[src/rtl/mips_pass_done_monitor.sv]
`default_nettype none
// ============================================================================
//  Module      : mips_pass_done_monitor
//  Description : Receiving end of the MIPS pass_done interface. Consumes
//                MTC0Code events from the core, keeps saturating pass/fail
//                tallies, the index of the first failing check, the run
//                cycle count and an optional watchdog, then presents one
//                final report to the host via a valid/ready handshake and
//                halts until reset.
//  Revision    : 1.0 - initial release
// ----------------------------------------------------------------------------
//  Parameters
//    COUNT_W        width of pass/fail/index counters
//    CYCLE_W        width of the run cycle counter
//    TIMEOUT_CYCLES watchdog limit in cycles, 0 disables the watchdog
//  Ports
//    clk            system clock, all state on rising edge
//    rst_n          asynchronous active-low reset
//    mtc0_valid     MTC0 event strobe (one event per cycle)
//    mtc0_code      MTC0Code: 0=NOOP 1=PASS 2=FAIL 3=DONE
//    pass_count     accepted PASS events (saturating)
//    fail_count     accepted FAIL events (saturating)
//    first_fail_idx pass+fail count ahead of the first FAIL, all ones if none
//    any_fail       sticky, at least one FAIL accepted
//    cycle_count    cycles spent in RUN (saturating)
//    done           sticky, DONE received or watchdog fired
//    timed_out      run ended by the watchdog
//    report_valid   final report offered to the host
//    report_ready   host accepts the report
//    report_ok      qualifies the report: DONE, no FAIL, no timeout
//    late_event     sticky, non-NOOP event arrived after the run ended
// ============================================================================
module mips_pass_done_monitor #(
    parameter int COUNT_W        = 16,
    parameter int CYCLE_W        = 32,
    parameter int TIMEOUT_CYCLES = 0
) (
    input  logic               clk,
    input  logic               rst_n,
    input  logic               mtc0_valid,
    input  logic [1:0]         mtc0_code,
    output logic [COUNT_W-1:0] pass_count,
    output logic [COUNT_W-1:0] fail_count,
    output logic [COUNT_W-1:0] first_fail_idx,
    output logic               any_fail,
    output logic [CYCLE_W-1:0] cycle_count,
    output logic               done,
    output logic               timed_out,
    output logic               report_valid,
    input  logic               report_ready,
    output logic               report_ok,
    output logic               late_event
);

    // MTC0Code encoding shared with the core
    localparam logic [1:0] c_MTC0_NOOP = 2'd0;
    localparam logic [1:0] c_MTC0_PASS = 2'd1;
    localparam logic [1:0] c_MTC0_FAIL = 2'd2;
    localparam logic [1:0] c_MTC0_DONE = 2'd3;

    typedef enum logic [1:0] {
        ST_RUN    = 2'd0,
        ST_REPORT = 2'd1,
        ST_HALTED = 2'd2
    } state_t;

    state_t               r_state;
    state_t               w_state_nxt;

    logic [COUNT_W-1:0]   r_pass_count;
    logic [COUNT_W-1:0]   r_fail_count;
    logic [COUNT_W-1:0]   r_first_fail_idx;
    logic                 r_any_fail;
    logic [CYCLE_W-1:0]   r_cycle_count;
    logic                 r_done;
    logic                 r_timed_out;
    logic                 r_report_valid;
    logic                 r_report_ok;
    logic                 r_late_event;

    logic                 w_accept;
    logic                 w_in_run;
    logic                 w_pass_ev;
    logic                 w_fail_ev;
    logic                 w_wd_hit;
    logic                 w_fire_done;
    logic                 w_fire_wd;
    logic                 w_late;
    logic                 w_enter_report;
    logic [COUNT_W:0]     w_idx_sum;
    logic [COUNT_W-1:0]   w_idx_sat;

    // ------------------------------------------------------------------
    // Event decode
    // ------------------------------------------------------------------
    assign w_accept  = mtc0_valid && (mtc0_code != c_MTC0_NOOP);
    assign w_in_run  = (r_state == ST_RUN);
    assign w_pass_ev = w_in_run && w_accept && (mtc0_code == c_MTC0_PASS);
    assign w_fail_ev = w_in_run && w_accept && (mtc0_code == c_MTC0_FAIL);

    // Index of the first FAIL: the sum gets one extra bit so an overflow
    // saturates instead of wrapping to a small, misleading index.
    assign w_idx_sum = {1'b0, r_pass_count} + {1'b0, r_fail_count};
    assign w_idx_sat = w_idx_sum[COUNT_W] ? {COUNT_W{1'b1}} : w_idx_sum[COUNT_W-1:0];

    // ------------------------------------------------------------------
    // Watchdog: fires in the cycle whose count is TIMEOUT_CYCLES-1, so the
    // run ends with cycle_count == TIMEOUT_CYCLES.
    // ------------------------------------------------------------------
    generate
        if (TIMEOUT_CYCLES != 0) begin : g_watchdog
            localparam logic [CYCLE_W-1:0] c_WD_LAST = CYCLE_W'(TIMEOUT_CYCLES - 1);
            assign w_wd_hit = (r_cycle_count == c_WD_LAST);
        end else begin : g_no_watchdog
            assign w_wd_hit = 1'b0;
        end
    endgenerate

    // ------------------------------------------------------------------
    // FSM state register
    // ------------------------------------------------------------------
    always_ff @(posedge clk or negedge rst_n) begin
        if (!rst_n) begin
            r_state <= ST_RUN;
        end else begin
            r_state <= w_state_nxt;
        end
    end

    // ------------------------------------------------------------------
    // FSM next state and per-cycle control
    // ------------------------------------------------------------------
    always_comb begin
        w_state_nxt = r_state;
        w_fire_done = 1'b0;
        w_fire_wd   = 1'b0;
        w_late      = 1'b0;
        case (r_state)
            ST_RUN: begin
                // DONE takes priority over a watchdog expiring in the same cycle
                if (w_accept && (mtc0_code == c_MTC0_DONE)) begin
                    w_fire_done = 1'b1;
                    w_state_nxt = ST_REPORT;
                end else if (w_wd_hit) begin
                    w_fire_wd   = 1'b1;
                    w_state_nxt = ST_REPORT;
                end
            end
            ST_REPORT: begin
                w_late = w_accept;
                if (report_ready) begin
                    w_state_nxt = ST_HALTED;
                end
            end
            ST_HALTED: begin
                w_late = w_accept;
            end
            default: begin
                w_state_nxt = ST_RUN;
            end
        endcase
    end

    assign w_enter_report = w_in_run && (w_state_nxt == ST_REPORT);

    // ------------------------------------------------------------------
    // Status datapath
    // ------------------------------------------------------------------
    always_ff @(posedge clk or negedge rst_n) begin
        if (!rst_n) begin
            r_pass_count     <= '0;
            r_fail_count     <= '0;
            r_first_fail_idx <= '1;
            r_any_fail       <= 1'b0;
            r_cycle_count    <= '0;
            r_done           <= 1'b0;
            r_timed_out      <= 1'b0;
            r_report_valid   <= 1'b0;
            r_report_ok      <= 1'b0;
            r_late_event     <= 1'b0;
        end else begin
            if (w_in_run && (r_cycle_count != {CYCLE_W{1'b1}})) begin
                r_cycle_count <= r_cycle_count + 1'b1;
            end

            if (w_pass_ev && (r_pass_count != {COUNT_W{1'b1}})) begin
                r_pass_count <= r_pass_count + 1'b1;
            end

            if (w_fail_ev) begin
                if (r_fail_count != {COUNT_W{1'b1}}) begin
                    r_fail_count <= r_fail_count + 1'b1;
                end
                if (!r_any_fail) begin
                    r_first_fail_idx <= w_idx_sat;
                end
                r_any_fail <= 1'b1;
            end

            if (w_fire_done || w_fire_wd) begin
                r_done <= 1'b1;
            end
            if (w_fire_wd) begin
                r_timed_out <= 1'b1;
            end

            r_report_valid <= (w_state_nxt == ST_REPORT);

            // FAIL and watchdog can land in the same cycle, so use the
            // post-update view of any_fail when latching the verdict.
            if (w_enter_report) begin
                r_report_ok <= ~(r_any_fail | w_fail_ev) & ~w_fire_wd;
            end

            if (w_late) begin
                r_late_event <= 1'b1;
            end
        end
    end

    assign pass_count     = r_pass_count;
    assign fail_count     = r_fail_count;
    assign first_fail_idx = r_first_fail_idx;
    assign any_fail       = r_any_fail;
    assign cycle_count    = r_cycle_count;
    assign done           = r_done;
    assign timed_out      = r_timed_out;
    assign report_valid   = r_report_valid;
    assign report_ok      = r_report_ok;
    assign late_event     = r_late_event;

endmodule
`default_nettype wire

[config.mk]
export PLATFORM = asap7
export DESIGN_NAME = mips_pass_done_monitor
export DESIGN_NICKNAME = d
export VERILOG_FILES = /design/src/rtl/mips_pass_done_monitor.sv
export SDC_FILE = /design/constraint.sdc
export NUM_CORES = 1
export LEC_CHECK = 0
export BUFFER_PORTS_ARGS = -buffer_cell BUFx4_ASAP7_75t_R
export CORE_ASPECT_RATIO = 0.9
export CORE_UTILIZATION = 44
export CORNER = TC
export DETAILED_ROUTE_END_ITERATION = 16
export PLACE_DENSITY = 0.66
export SYNTH_ARGS = -nofsm -noshare
export SYNTH_HDL_FRONTEND = slang
export SYNTH_SLANG_ARGS = --single-unit
[constraint.sdc]
# times in ps, capacitances in fF
create_clock -name clk -period 435 [get_ports clk]
set_input_delay 43.5 -clock clk [delete_from_list [all_inputs] [get_ports clk]]
set_output_delay 43.5 -clock clk [all_outputs]
set_load 2 [all_outputs]
==> flow_metrics.py, run 1 <==
metrics = {
    "run": {
        "cap_violations": 0,
    },
    "yosys": {
        "yosysWarnings": 1,
        "syn_area_um2": 78.67,
        "synthCells": 544,
        "synthArstFlopShare_pct": 100.0,
        "synth.distinct_cells": 46,
        "avgSynthCellArea_um2": 0.1446,
        "yosysSeqAreaShare_pct": 41.44,
        "synth-seq-cells": 86,
        "yosys_most_used_dff": "DFFASRHQNx1",
    },
    "clocking": {
        "cts_setup_buffers": 0,
        "hold_buffers": 0,
        "cts_sinks": 86,
        "clock_path_buffers": 2,
        "clk_pin_slew_worst_paths_ps": 27,
        "clk_latency_ps": 65,
        "ctsRootBufferMaster": "BUFx4",
        "postCtsResizedCells": 0,
        "cts_tree": "built",
        "cts_buffers": 9,
        "htreeDepth": 3,
    },
    "detailed_routing": {
        "dr_total_vias": 5309,
        "drtAntennaViolNets": 0,
        "vias_per_cell": 6.587,
        "drt_iter0_drc": 125,
        "drt_wl_total_um": 1513,
        "wl_per_cell_um": 1.877,
        "drc": 0,
        "dr.pass1.iters": 4,
    },
    "setup_path": {
        "r2r-end": "cycle_count[29]$_DFFE_PN0P_",
        "arrival_ps": 414,
        "cp_max_fo": 15,
        "r2r_start": "cycle_count[0]$_DFFE_PN0P_",
        "r2r_setup_slack_ps": 68,
        "ff2ff_path_depth": 6,
        "crit_type": "register to register",
        "crit_required_ps": 482,
        "critPathLaunchType": "register",
        "critPathCaptureType": "register",
    },
    "cells_and_area": {
        "final_nets": 717,
        "fin_area_um2": 94.51,
        "n_antenna_cell": 0,
        "regArea_um2": 32.60,
        "drive_above_1_share_pct": 35.71,
        "fillers": 926,
        "multi_input_area_um2": 39.63,
        "syn2layout_area_growth_pct": 20.13,
    },
    "timing": {
        "finClkSkew_ps": 5.191,
        "rsz0062_at_grt": "no",
        "fin_hold_ws_ps": -2.325,
        "relSlewSlack_pct": 41.30,
        "finalSetupViolations": 0,
        "setup_tns_ps": 0,
        "worst_slew_pin_slew_ps": 187.8,
        "slew_violations": 0,
        "fmax_mhz": 2724,
        "fin_crit_ps": 367.1,
        "timing.final.crit_share_pct": 84.38,
        "finalHoldViolations": 6,
        "layout_setup_ws_ps": 67.94,
    },
    "place": {
        "place_ws_ps": 66.05,
        "place.gp.congestion": 0.5710,
        "port_buffers": 90,
        "dpl_cell_area_um2": 92.63,
        "dp_hpwl_um": 1200,
    },
    "die": {
        "die_area_um2": 236.4,
        "row_count": 46,
        "core_area_um2": 174.4,
        "io_pins": 92,
        "die_h_um": 14.69,
        "start_util_pct": 45.12,
        "die_w_um": 16.10,
    },
    "status": {
        "outcome": "finished with violations",
        "violations": "hold timing",
    },
    "pwr": {
        "power_frac_clock_pct": 21.9,
        "p_total_mw": 0.7128,
        "switching_power_mw": 0.2570,
        "peakVddDrop_v": 0.002258,
        "p_per_area_nw_per_um2": 7543,
        "p_leak_nw": 83.13,
        "internal_power_mw": 0.4558,
        "pwr-share-comb_pct": 39.5,
        "swShare_pct": 36.05,
        "seqPwrFrac_pct": 38.5,
    },
    "global_routing": {
        "grt_pass1_vias": 4975,
        "grt_pass1_wl_um": 2443,
        "grt_overflow": 0,
        "grt_max_degree": 64,
        "grt.total_usage_pct": 8.002,
    },
    "hold_path": {
        "worstHoldPathType": "primary input to async pin",
    },
}
-- power by group through the flow --
| stage | Combinational (mW) | Sequential [mW] | Clock (mW) |
|---|---|---|---|
| after floorplan | 0.228 | 0.263 | 0 |
| after global placement | 0.282 | 0.279 | 0 |
| after detailed placement | 0.284 | 0.281 | 0 |
| after CTS | 0.284 | 0.275 | 0.158 |
| after global routing | 0.295 | 0.278 | 0.164 |
| final | 0.282 | 0.275 | 0.156 |
-- layout by cell type (no fill, tap or decap), types with 2 or more instances in the layout --
master,netlist,layout
DFFASRHQNx1,86,86
AO221x1,3,3
BUFx10,0,3
NOR2x1,16,16
OAI21x1,13,13
AOI21x1,14,14
OA22x2,3,3
AO21x1,10,10
BUFx4,0,99
AND2x2,30,30
OR4x1,23,23
OR3x1,23,23
NOR3x1,4,4
OA21x2,13,13
TIEHIx1,1,86
OA31x2,5,5
AND4x1,8,8
OR5x1,8,8
OA211x2,4,4
NAND2x1,22,22
XOR2x2,11,11
INVx1,102,102
OAI22x1,4,4
XNOR2x1,11,11
XNOR2x2,47,47
MAJx2,6,6
AND3x1,7,7
OR2x2,19,19
AO22x1,2,2
BUFx3,7,3
AOI22x1,12,12
-- sequential cells by signal, indices dropped and copies added, names as in the netlist --
name,cells
r_state,2
report_ok,1
any_fail,1
fail_count,16
cycle_count,32
done,1
pass_count,16
first_fail_idx,16
late_event,1
-- cells by family (layout without fill, tap and decap cells) --
logic type | count (synthesis) | in the layout | synth area share [%]
buffers and inverters | 125 | 210 | 8.080
adder cells (fa/ha/maj) | 7 | 7 | 1.260
AND/OR/NAND/NOR | 165 | 165 | 20.03
AO/OA/AOI/OAI | 90 | 90 | 14.81
other | 2 | 87 | 0.1112
flip-flops | 86 | 86 | 41.44
XOR/XNOR | 69 | 69 | 14.27
-- stage by stage --
| stage | hold slack, ps | util (%) | cells |
|---|---|---|---|
| 3_5_place_dp | 57.30 | 53.12 | 791 |
| 2_1_floorplan | 16.83 | - | 629 |
| 6_report | -2.325 | 54.20 | 806 |
| 5_1_grt | 1.898 | 54.20 | 806 |
| 4_1_cts | 3.675 | 54.20 | 806 |
| 3_3_place_gp | 57.26 | 53.12 | 791 |
-- layout make-up --
type	count	area share [%]
clock buffer	14	1.882
inverter	102	4.721
multi-input combinational	331	41.93
tap	92	2.839
timing repair buffer	93	9.997
sequential	86	34.50
clock inverter	1	0.1080
tie	87	4.027
-- worst max-delay path by stage --
stage | start | cells after the start | slack, ps | to
after floorplan | fail_count[0]$_DFFE_PN0P_ | 10 | 91 | first_fail_idx[3]$_DFFE_PN1P_
after global placement | cycle_count[0]$_DFFE_PN0P_ | 6 | 76 | cycle_count[27]$_DFFE_PN0P_
after detailed placement | cycle_count[0]$_DFFE_PN0P_ | 6 | 66 | cycle_count[11]$_DFFE_PN0P_
after CTS | cycle_count[0]$_DFFE_PN0P_ | 6 | 69 | cycle_count[29]$_DFFE_PN0P_
after global routing | cycle_count[0]$_DFFE_PN0P_ | 6 | 57 | cycle_count[22]$_DFFE_PN0P_
final | cycle_count[0]$_DFFE_PN0P_ | 6 | 68 | cycle_count[29]$_DFFE_PN0P_
-- synthesized netlist by cell type, drive strengths merged (3+ instances only) --
cell type	count	share of area, %
AND2	31	3.5
AND3	8	0.91
AND4	8	1.0
AO21	11	1.2
AO221	3	0.56
AOI21	14	2.1
AOI22	12	2.2
BUF	23	2.4
DFFASRHQN	86	41
INV	102	5.7
MAJ	6	1.0
NAND2	22	2.4
NOR2	16	1.8
NOR3	4	0.82
OA21	13	1.7
OA211	4	0.59
OA22	3	0.56
OA31	5	1.4
OAI21	13	1.9
OAI22	4	0.74
OR2	19	2.1
OR3	23	2.6
OR4	23	3.0
OR5	9	1.4
XNOR2	58	12
XOR2	11	2.2
-- routing by layer --
layer / track usage [%] / up-vias / wire length [um]
M5: 2.780 / 0 / 55
M1: - / 2003 / -
M2: 19.28 / 2956 / 634
M4: 2.080 / 69 / 116
M6: 0 / 0 / 0
M3: 15.09 / 281 / 707
M7: 0 / - / 0
-- critical path, cell delays in order (launching register included) --
cell,delay [ps]
DFFASRHQNx1,80
OR5x1,66
OR5x1,54
OA31x2,51
NAND3x2,41
OR4x1,31
XNOR2x1,23
No activity file was read; power rests on OpenSTA's default activity.
==> run 2: changes to the inputs <==
Settings changed: ABC_AREA from default to 1, PLACE_DENSITY 0.66 to 0.67.
Clock period 435 ps to 300 ps, I/O delays scaled along.
==> run 2 against run 1 <==
- register-to-register slack got worse by 78 ps
- largest cell class unchanged
- count of clock-buffer cells in the layout shrank 3
- power is 87% higher
- the flow finishes with violations (setup timing)
==> flow_metrics.py, run 2 <==
metrics = {
    "place": {
        "dp_hpwl_um": 1567,
        "place_ws_ps": -18.83,
        "place.gp.congestion": 0.5683,
        "port_buffers": 90,
    },
    "die": {
        "die_area_um2": 286.6,
        "core_area_um2": 219.9,
        "start_util_pct": 44.59,
        "io_pins": 92,
        "die_w_um": 17.73,
        "row_count": 52,
        "die_h_um": 16.16,
    },
    "setup_path": {
        "cp_slowest_stage_delay_ps": 74,
        "cpMaxStageDelayCell": "DFFASRHQNx1",
        "arrival_ps": 359,
        "cp_max_fo": 5,
        "path_cells": "NOR2x2, INVx2, FAx1, INVx1, AOI21x1, OAI21x1, OAI21x1, NAND3x1, NAND2x2, NOR2x1, AOI21x1",
        "critPathLaunch": "fail_count[0]$_DFFE_PN0P_",
        "crit_required_ps": 349,
        "cp.buffers_inverters": 2,
        "crit_family": "simple AND/OR/NAND/NOR gates",
        "r2r_start": "fail_count[0]$_DFFE_PN0P_",
        "critPathLaunchType": "register",
        "crit_type": "register to register",
        "critPathCaptureType": "register",
    },
    "cells_and_area": {
        "multi_input_area_um2": 57.49,
        "final_nets": 1038,
        "final_common_cell": "INVx1",
        "syn2layout_area_growth_pct": 27.05,
        "fillers": 1242,
        "n_antenna_cell": 0,
        "largest_register_ffs": 32,
        "final_cell_mix": "INVx1, NOR2x1, BUFx4",
        "drive_above_1_share_pct": 36.20,
        "regArea_um2": 32.60,
        "utilization_pct": 56.65,
    },
    "yosys": {
        "yosysWarnings": 1,
        "yosys_most_used_dff": "DFFASRHQNx1",
        "synth-seq-cells": 86,
        "yosys-top-cells-area": "DFFASRHQNx1, XOR2x2, NOR2x1",
        "synthArstFlopShare_pct": 100.0,
        "synth.largest_area_cell": "DFFASRHQNx1",
        "synthCells": 760,
        "syn_area_um2": 98.04,
        "avgSynthCellArea_um2": 0.1290,
        "synth.most_common_cell": "INVx1",
        "netlist.area_leader.share_pct": 33.25,
        "synth.distinct_cells": 39,
        "synthTopCellsByCount": "INVx1, NOR2x1, NAND2x1",
        "yosysSeqAreaShare_pct": 33.25,
    },
    "pwr": {
        "peakVddDrop_v": 0.004924,
        "p_leak_nw": 114.6,
        "p_per_area_nw_per_um2": 10680,
    },
    "timing": {
        "fin_crit_ps": 309.8,
        "layout_setup_ws_ps": -9.842,
        "worst_slew_pin_slew_ps": 117.7,
        "finalSetupViolations": 22,
        "rsz0062_at_grt": "yes",
        "fmax_mhz": 3227,
        "setup_tns_ps": -132.8,
        "finalHoldViolations": 0,
        "finClkSkew_ps": 5.625,
        "relSlewSlack_pct": 63.23,
        "slew_violations": 0,
        "timing.final.crit_share_pct": 103.3,
    },
    "detailed_routing": {
        "dr_total_vias": 6853,
        "drtAntennaViolNets": 0,
        "drt_iter0_drc": 67,
        "vias_per_cell": 6.011,
        "wl_per_cell_um": 1.711,
        "drc": 0,
        "dr.pass1.iters": 3,
        "drt_wl_total_um": 1951,
    },
    "global_routing": {
        "grt.total_usage_pct": 8.315,
        "grt_max_degree": 39,
        "grt_overflow": 0,
        "grt_pass1_vias": 6279,
        "grt_pass1_wl_um": 3088,
    },
    "clocking": {
        "clk_latency_ps": 68,
        "htreeDepth": 3,
        "cts_tree": "built",
        "cts_sinks": 86,
        "clock_path_buffers": 2,
        "ctsRootBufferMaster": "BUFx4",
        "clk_pin_slew_worst_paths_ps": 30,
        "cts_buffers": 9,
    },
    "status": {
        "violations": "setup timing",
        "outcome": "finished with violations",
    },
    "hold_path": {
        "worstHoldPathType": "primary input to register",
        "holdCritStartpoint": "mtc0_code[1]",
    },
    "run": {
        "cap_violations": 0,
    },
}
## run 2: routing by layer
layer / routed length, um / GRT usage [%] / up-vias
M5: 48 / 2.151 / 0
M6: 0 / 0 / 0
M7: 0 / 0 / -
M3: 895 / 15.32 / 303
M4: 139 / 1.920 / 58
M1: - / - / 2777
M2: 868 / 21.40 / 3715
## run 2: path summary, 6_finish.rpt
path,to,slack (ps),cells after the start
max,first_fail_idx[11]$_DFFE_PN1P_,-10,11
min reg2reg,late_event$_DFFE_PN0P_,54,1
max in group asynchronous,pass_count[9]$_DFFE_PN0P_,199,4
max reg2reg,first_fail_idx[11]$_DFFE_PN1P_,-10,11
min,late_event$_DFFE_PN0P_,4,4
min in group asynchronous,cycle_count[13]$_DFFE_PN0P_,8,3
## run 2: layout make-up
type	count	area share, %
multi-input cells	509	46.15
repair buffers	201	15.65
flip-flops and latches	86	26.17
clock inverters	5	0.5619
well taps	104	2.435
clock buffers	11	0.9598
inverters	137	5.010
tie cells	87	3.055
## run 2: worst min-delay path, cell delays in order
cell     delay, ps
BUFx4           23
OA21x2          24
OAI21x1          6
NAND2x1          6
## run 2: cell families after synthesis
group / share of synthesized area, %
compound gates: 16.39
xor+xnor: 12.45
fa+ha+maj: 0.2082
buf+inv: 8.983
flops: 33.25
other cells: 0.08923
simple gates: 28.63
## run 2: stage by stage
stage | area, um^2 | power (mW) | instances | hold WS [ps]
CTS | 122.3 | 1.308 | 1124 | 0.7146
detailed placement | 119.2 | 1.083 | 1094 | 56.32
global placement | 119.2 | 1.080 | 1094 | 56.33
finish | 124.6 | 1.330 | 1140 | 4.191
floorplan | 101.9 | 0.8818 | 845 | 3.332
global route | 124.6 | 1.386 | 1140 | 0.8587
## run 2: repair_timing
| action | CTS | global route |
|---|---|---|
| pin swaps | 12 | 26 |
| endpoints found under the setup margin | 31 | 47 |
| hold buffers | 5 | 2 |
| endpoints found under the hold margin | 35 | 2 |
| setup buffers | 7 | 13 |
| gates resized for setup | 1 | 19 |
| gates cloned | 2 | 1 |
## run 2: where the power goes
part / leakage (nW) / internal (mW) / switching (mW)
registers: 13.2 / 0.289 / 0.0519
logic: 99.3 / 0.386 / 0.390
clock network: 2.05 / 0.0814 / 0.131
==> run 3: changes to the inputs <==
Settings changed: PLACE_DENSITY 0.67 to default, SETUP_SLACK_MARGIN from default to 15.0.
Clock period 300 ps to 341 ps, I/O delays scaled along.
==> run 3 against run 2 <==
- the flow now finishes without violations
- routed wire length grew 0.51%
- sequential share of layout area grew 1.6 points
- critical path depth shrank 3
- sequential cell count is the same
- critical endpoint is now first_fail_idx[7]$_DFFE_PN1P_
==> flow_metrics.py, run 3 (synthesized netlist as in run 2, its figures left out) <==
metrics = {
    "status": {
        "outcome": "finished clean",
    },
    "setup_path": {
        "crit_top_cell": "NOR2x1",
        "path_cells": "BUFx3, XNOR2x2, NOR2x1, INVx1, OAI21x1, NOR2x1, XOR2x2, OA21x2",
        "critPathLaunchType": "register",
        "cp_max_fo": 5,
        "critPathCaptureType": "register",
        "cpMaxStageDelayCell": "DFFASRHQNx1",
        "arrival_ps": 364,
        "crit_type": "register to register",
        "cp_slowest_stage_delay_ps": 86,
        "crit_required_ps": 389,
    },
    "clocking": {
        "htreeDepth": 3,
        "cts_tree": "built",
        "cts_buffers": 9,
        "clock_path_buffers": 2,
        "clk_pin_slew_worst_paths_ps": 29,
        "cts_sinks": 86,
        "clk_latency_ps": 68,
        "ctsRootBufferMaster": "BUFx4",
    },
    "place": {
        "place_ws_ps": 9.449,
        "dpl.cell_count": 1039,
        "port_buffers": 90,
        "place.gp.congestion": 0.5686,
        "dpl_cell_area_um2": 114.0,
        "dp_hpwl_um": 1607,
    },
    "die": {
        "die_w_um": 17.73,
        "die_h_um": 16.16,
        "row_count": 52,
        "die_area_um2": 286.6,
        "start_util_pct": 44.59,
        "io_pins": 92,
        "core_area_um2": 219.9,
    },
    "cells_and_area": {
        "fillers": 1236,
        "utilization_pct": 53.33,
        "fin_area_um2": 117.3,
        "stdcell_count": 1069,
        "n_antenna_cell": 0,
        "drive_above_1_share_pct": 30.67,
        "final_cell_mix": "INVx1, NOR2x1, BUFx4",
        "largest_register_ffs": 32,
        "final_common_cell": "INVx1",
        "final_nets": 968,
        "syn2layout_area_growth_pct": 19.60,
    },
    "timing": {
        "relSlewSlack_pct": 30.16,
        "finalSetupViolations": 0,
        "fin_hold_ws_ps": 2.021,
        "timing.final.crit_share_pct": 92.60,
        "setup_tns_ps": 0,
        "slew_violations": 0,
        "fin_crit_ps": 315.8,
        "finalHoldViolations": 0,
        "fmax_mhz": 3167,
        "rsz0062_at_grt": "yes",
        "layout_setup_ws_ps": 25.24,
        "finClkSkew_ps": 6.633,
        "worst_slew_pin_slew_ps": 223.5,
    },
    "pwr": {
        "p_total_mw": 1.103,
        "pwr-share-comb_pct": 55.0,
        "swShare_pct": 44.15,
        "p_leak_nw": 100.4,
        "p_per_area_nw_per_um2": 9408,
        "internal_power_mw": 0.6160,
        "power_frac_clock_pct": 16.6,
        "peakVddDrop_v": 0.004105,
        "seqPwrFrac_pct": 28.5,
        "switching_power_mw": 0.4870,
    },
    "global_routing": {
        "grt_max_degree": 70,
        "grt_pass1_wl_um": 3128,
        "grt_overflow": 0,
        "grt_pass1_vias": 6283,
        "grt.total_usage_pct": 8.341,
    },
    "run": {
        "cap_violations": 0,
    },
    "detailed_routing": {
        "dr.pass1.iters": 3,
        "drt_wl_total_um": 1961,
        "drt_iter0_drc": 84,
        "vias_per_cell": 6.297,
        "drtAntennaViolNets": 0,
        "wl_per_cell_um": 1.834,
        "drc": 0,
        "dr_total_vias": 6731,
    },
    "hold_path": {
        "worstHoldPathType": "primary input to async pin",
    },
}
run 3: path summary, 6_finish.rpt:
check,start,endpoint,slack [ps],depth (start not counted)
max reg2reg,pass_count[5]$_DFFE_PN0P_,first_fail_idx[7]$_DFFE_PN1P_,25,8
min in group clk,mtc0_code[0],late_event$_DFFE_PN0P_,10,4
max,pass_count[5]$_DFFE_PN0P_,first_fail_idx[7]$_DFFE_PN1P_,25,8
min reg2reg,late_event$_DFFE_PN0P_,late_event$_DFFE_PN0P_,56,1
max in group asynchronous,rst_n,cycle_count[11]$_DFFE_PN0P_,210,3
min,rst_n,cycle_count[17]$_DFFE_PN0P_,2,2
run 3: area by class of cell:
type / instances / area [um^2] / share of cell area (%)
Clock inverter: 4 / 0.3645 / 0.3109
Inverter: 137 / 6.240 / 5.322
Clock buffer: 11 / 1.298 / 1.107
Multi-Input combinational cell: 509 / 56.95 / 48.57
Tap cell: 104 / 3.033 / 2.586
Tie cell: 87 / 3.805 / 3.245
Timing Repair Buffer: 131 / 12.96 / 11.05
Sequential cell: 86 / 32.60 / 27.80
run 3: power by group through the flow:
stage	logic, mW	registers, mW	clock network [mW]
floorplan	0.480	0.296	0
global placement	0.575	0.320	0
detailed placement	0.579	0.321	0
CTS	0.593	0.314	0.186
global route	0.636	0.318	0.195
finish	0.606	0.314	0.183
run 3: per-layer routing:
layer | routed length, um | vias to the layer above | track usage [%]
M6 | 0 | 0 | 0
M3 | 905 | 287 | 15.74
M7 | 0 | - | 0
M1 | - | 2637 | -
M2 | 880 | 3753 | 20.99
M4 | 120 | 54 | 2.309
M5 | 54 | 0 | 1.797
run 3: worst max-delay path, delay by kind of cell, from the launching register on:
| kind | cells | cell delay (ps) |
|---|---|---|
| xor+xnor | 2 | 77 |
| flops | 1 | 86 |
| buf+inv | 2 | 52 |
| compound gates | 2 | 40 |
| simple gates | 2 | 41 |
run 3: repair_timing:
item	4_1_cts	5_1_grt
endpoints found under the setup margin	11	28
hold endpoints to repair	11	1
gates resized for setup	0	6
hold buffers	2	1
setup buffers	3	7
pin swaps	3	4
cloned	1	1
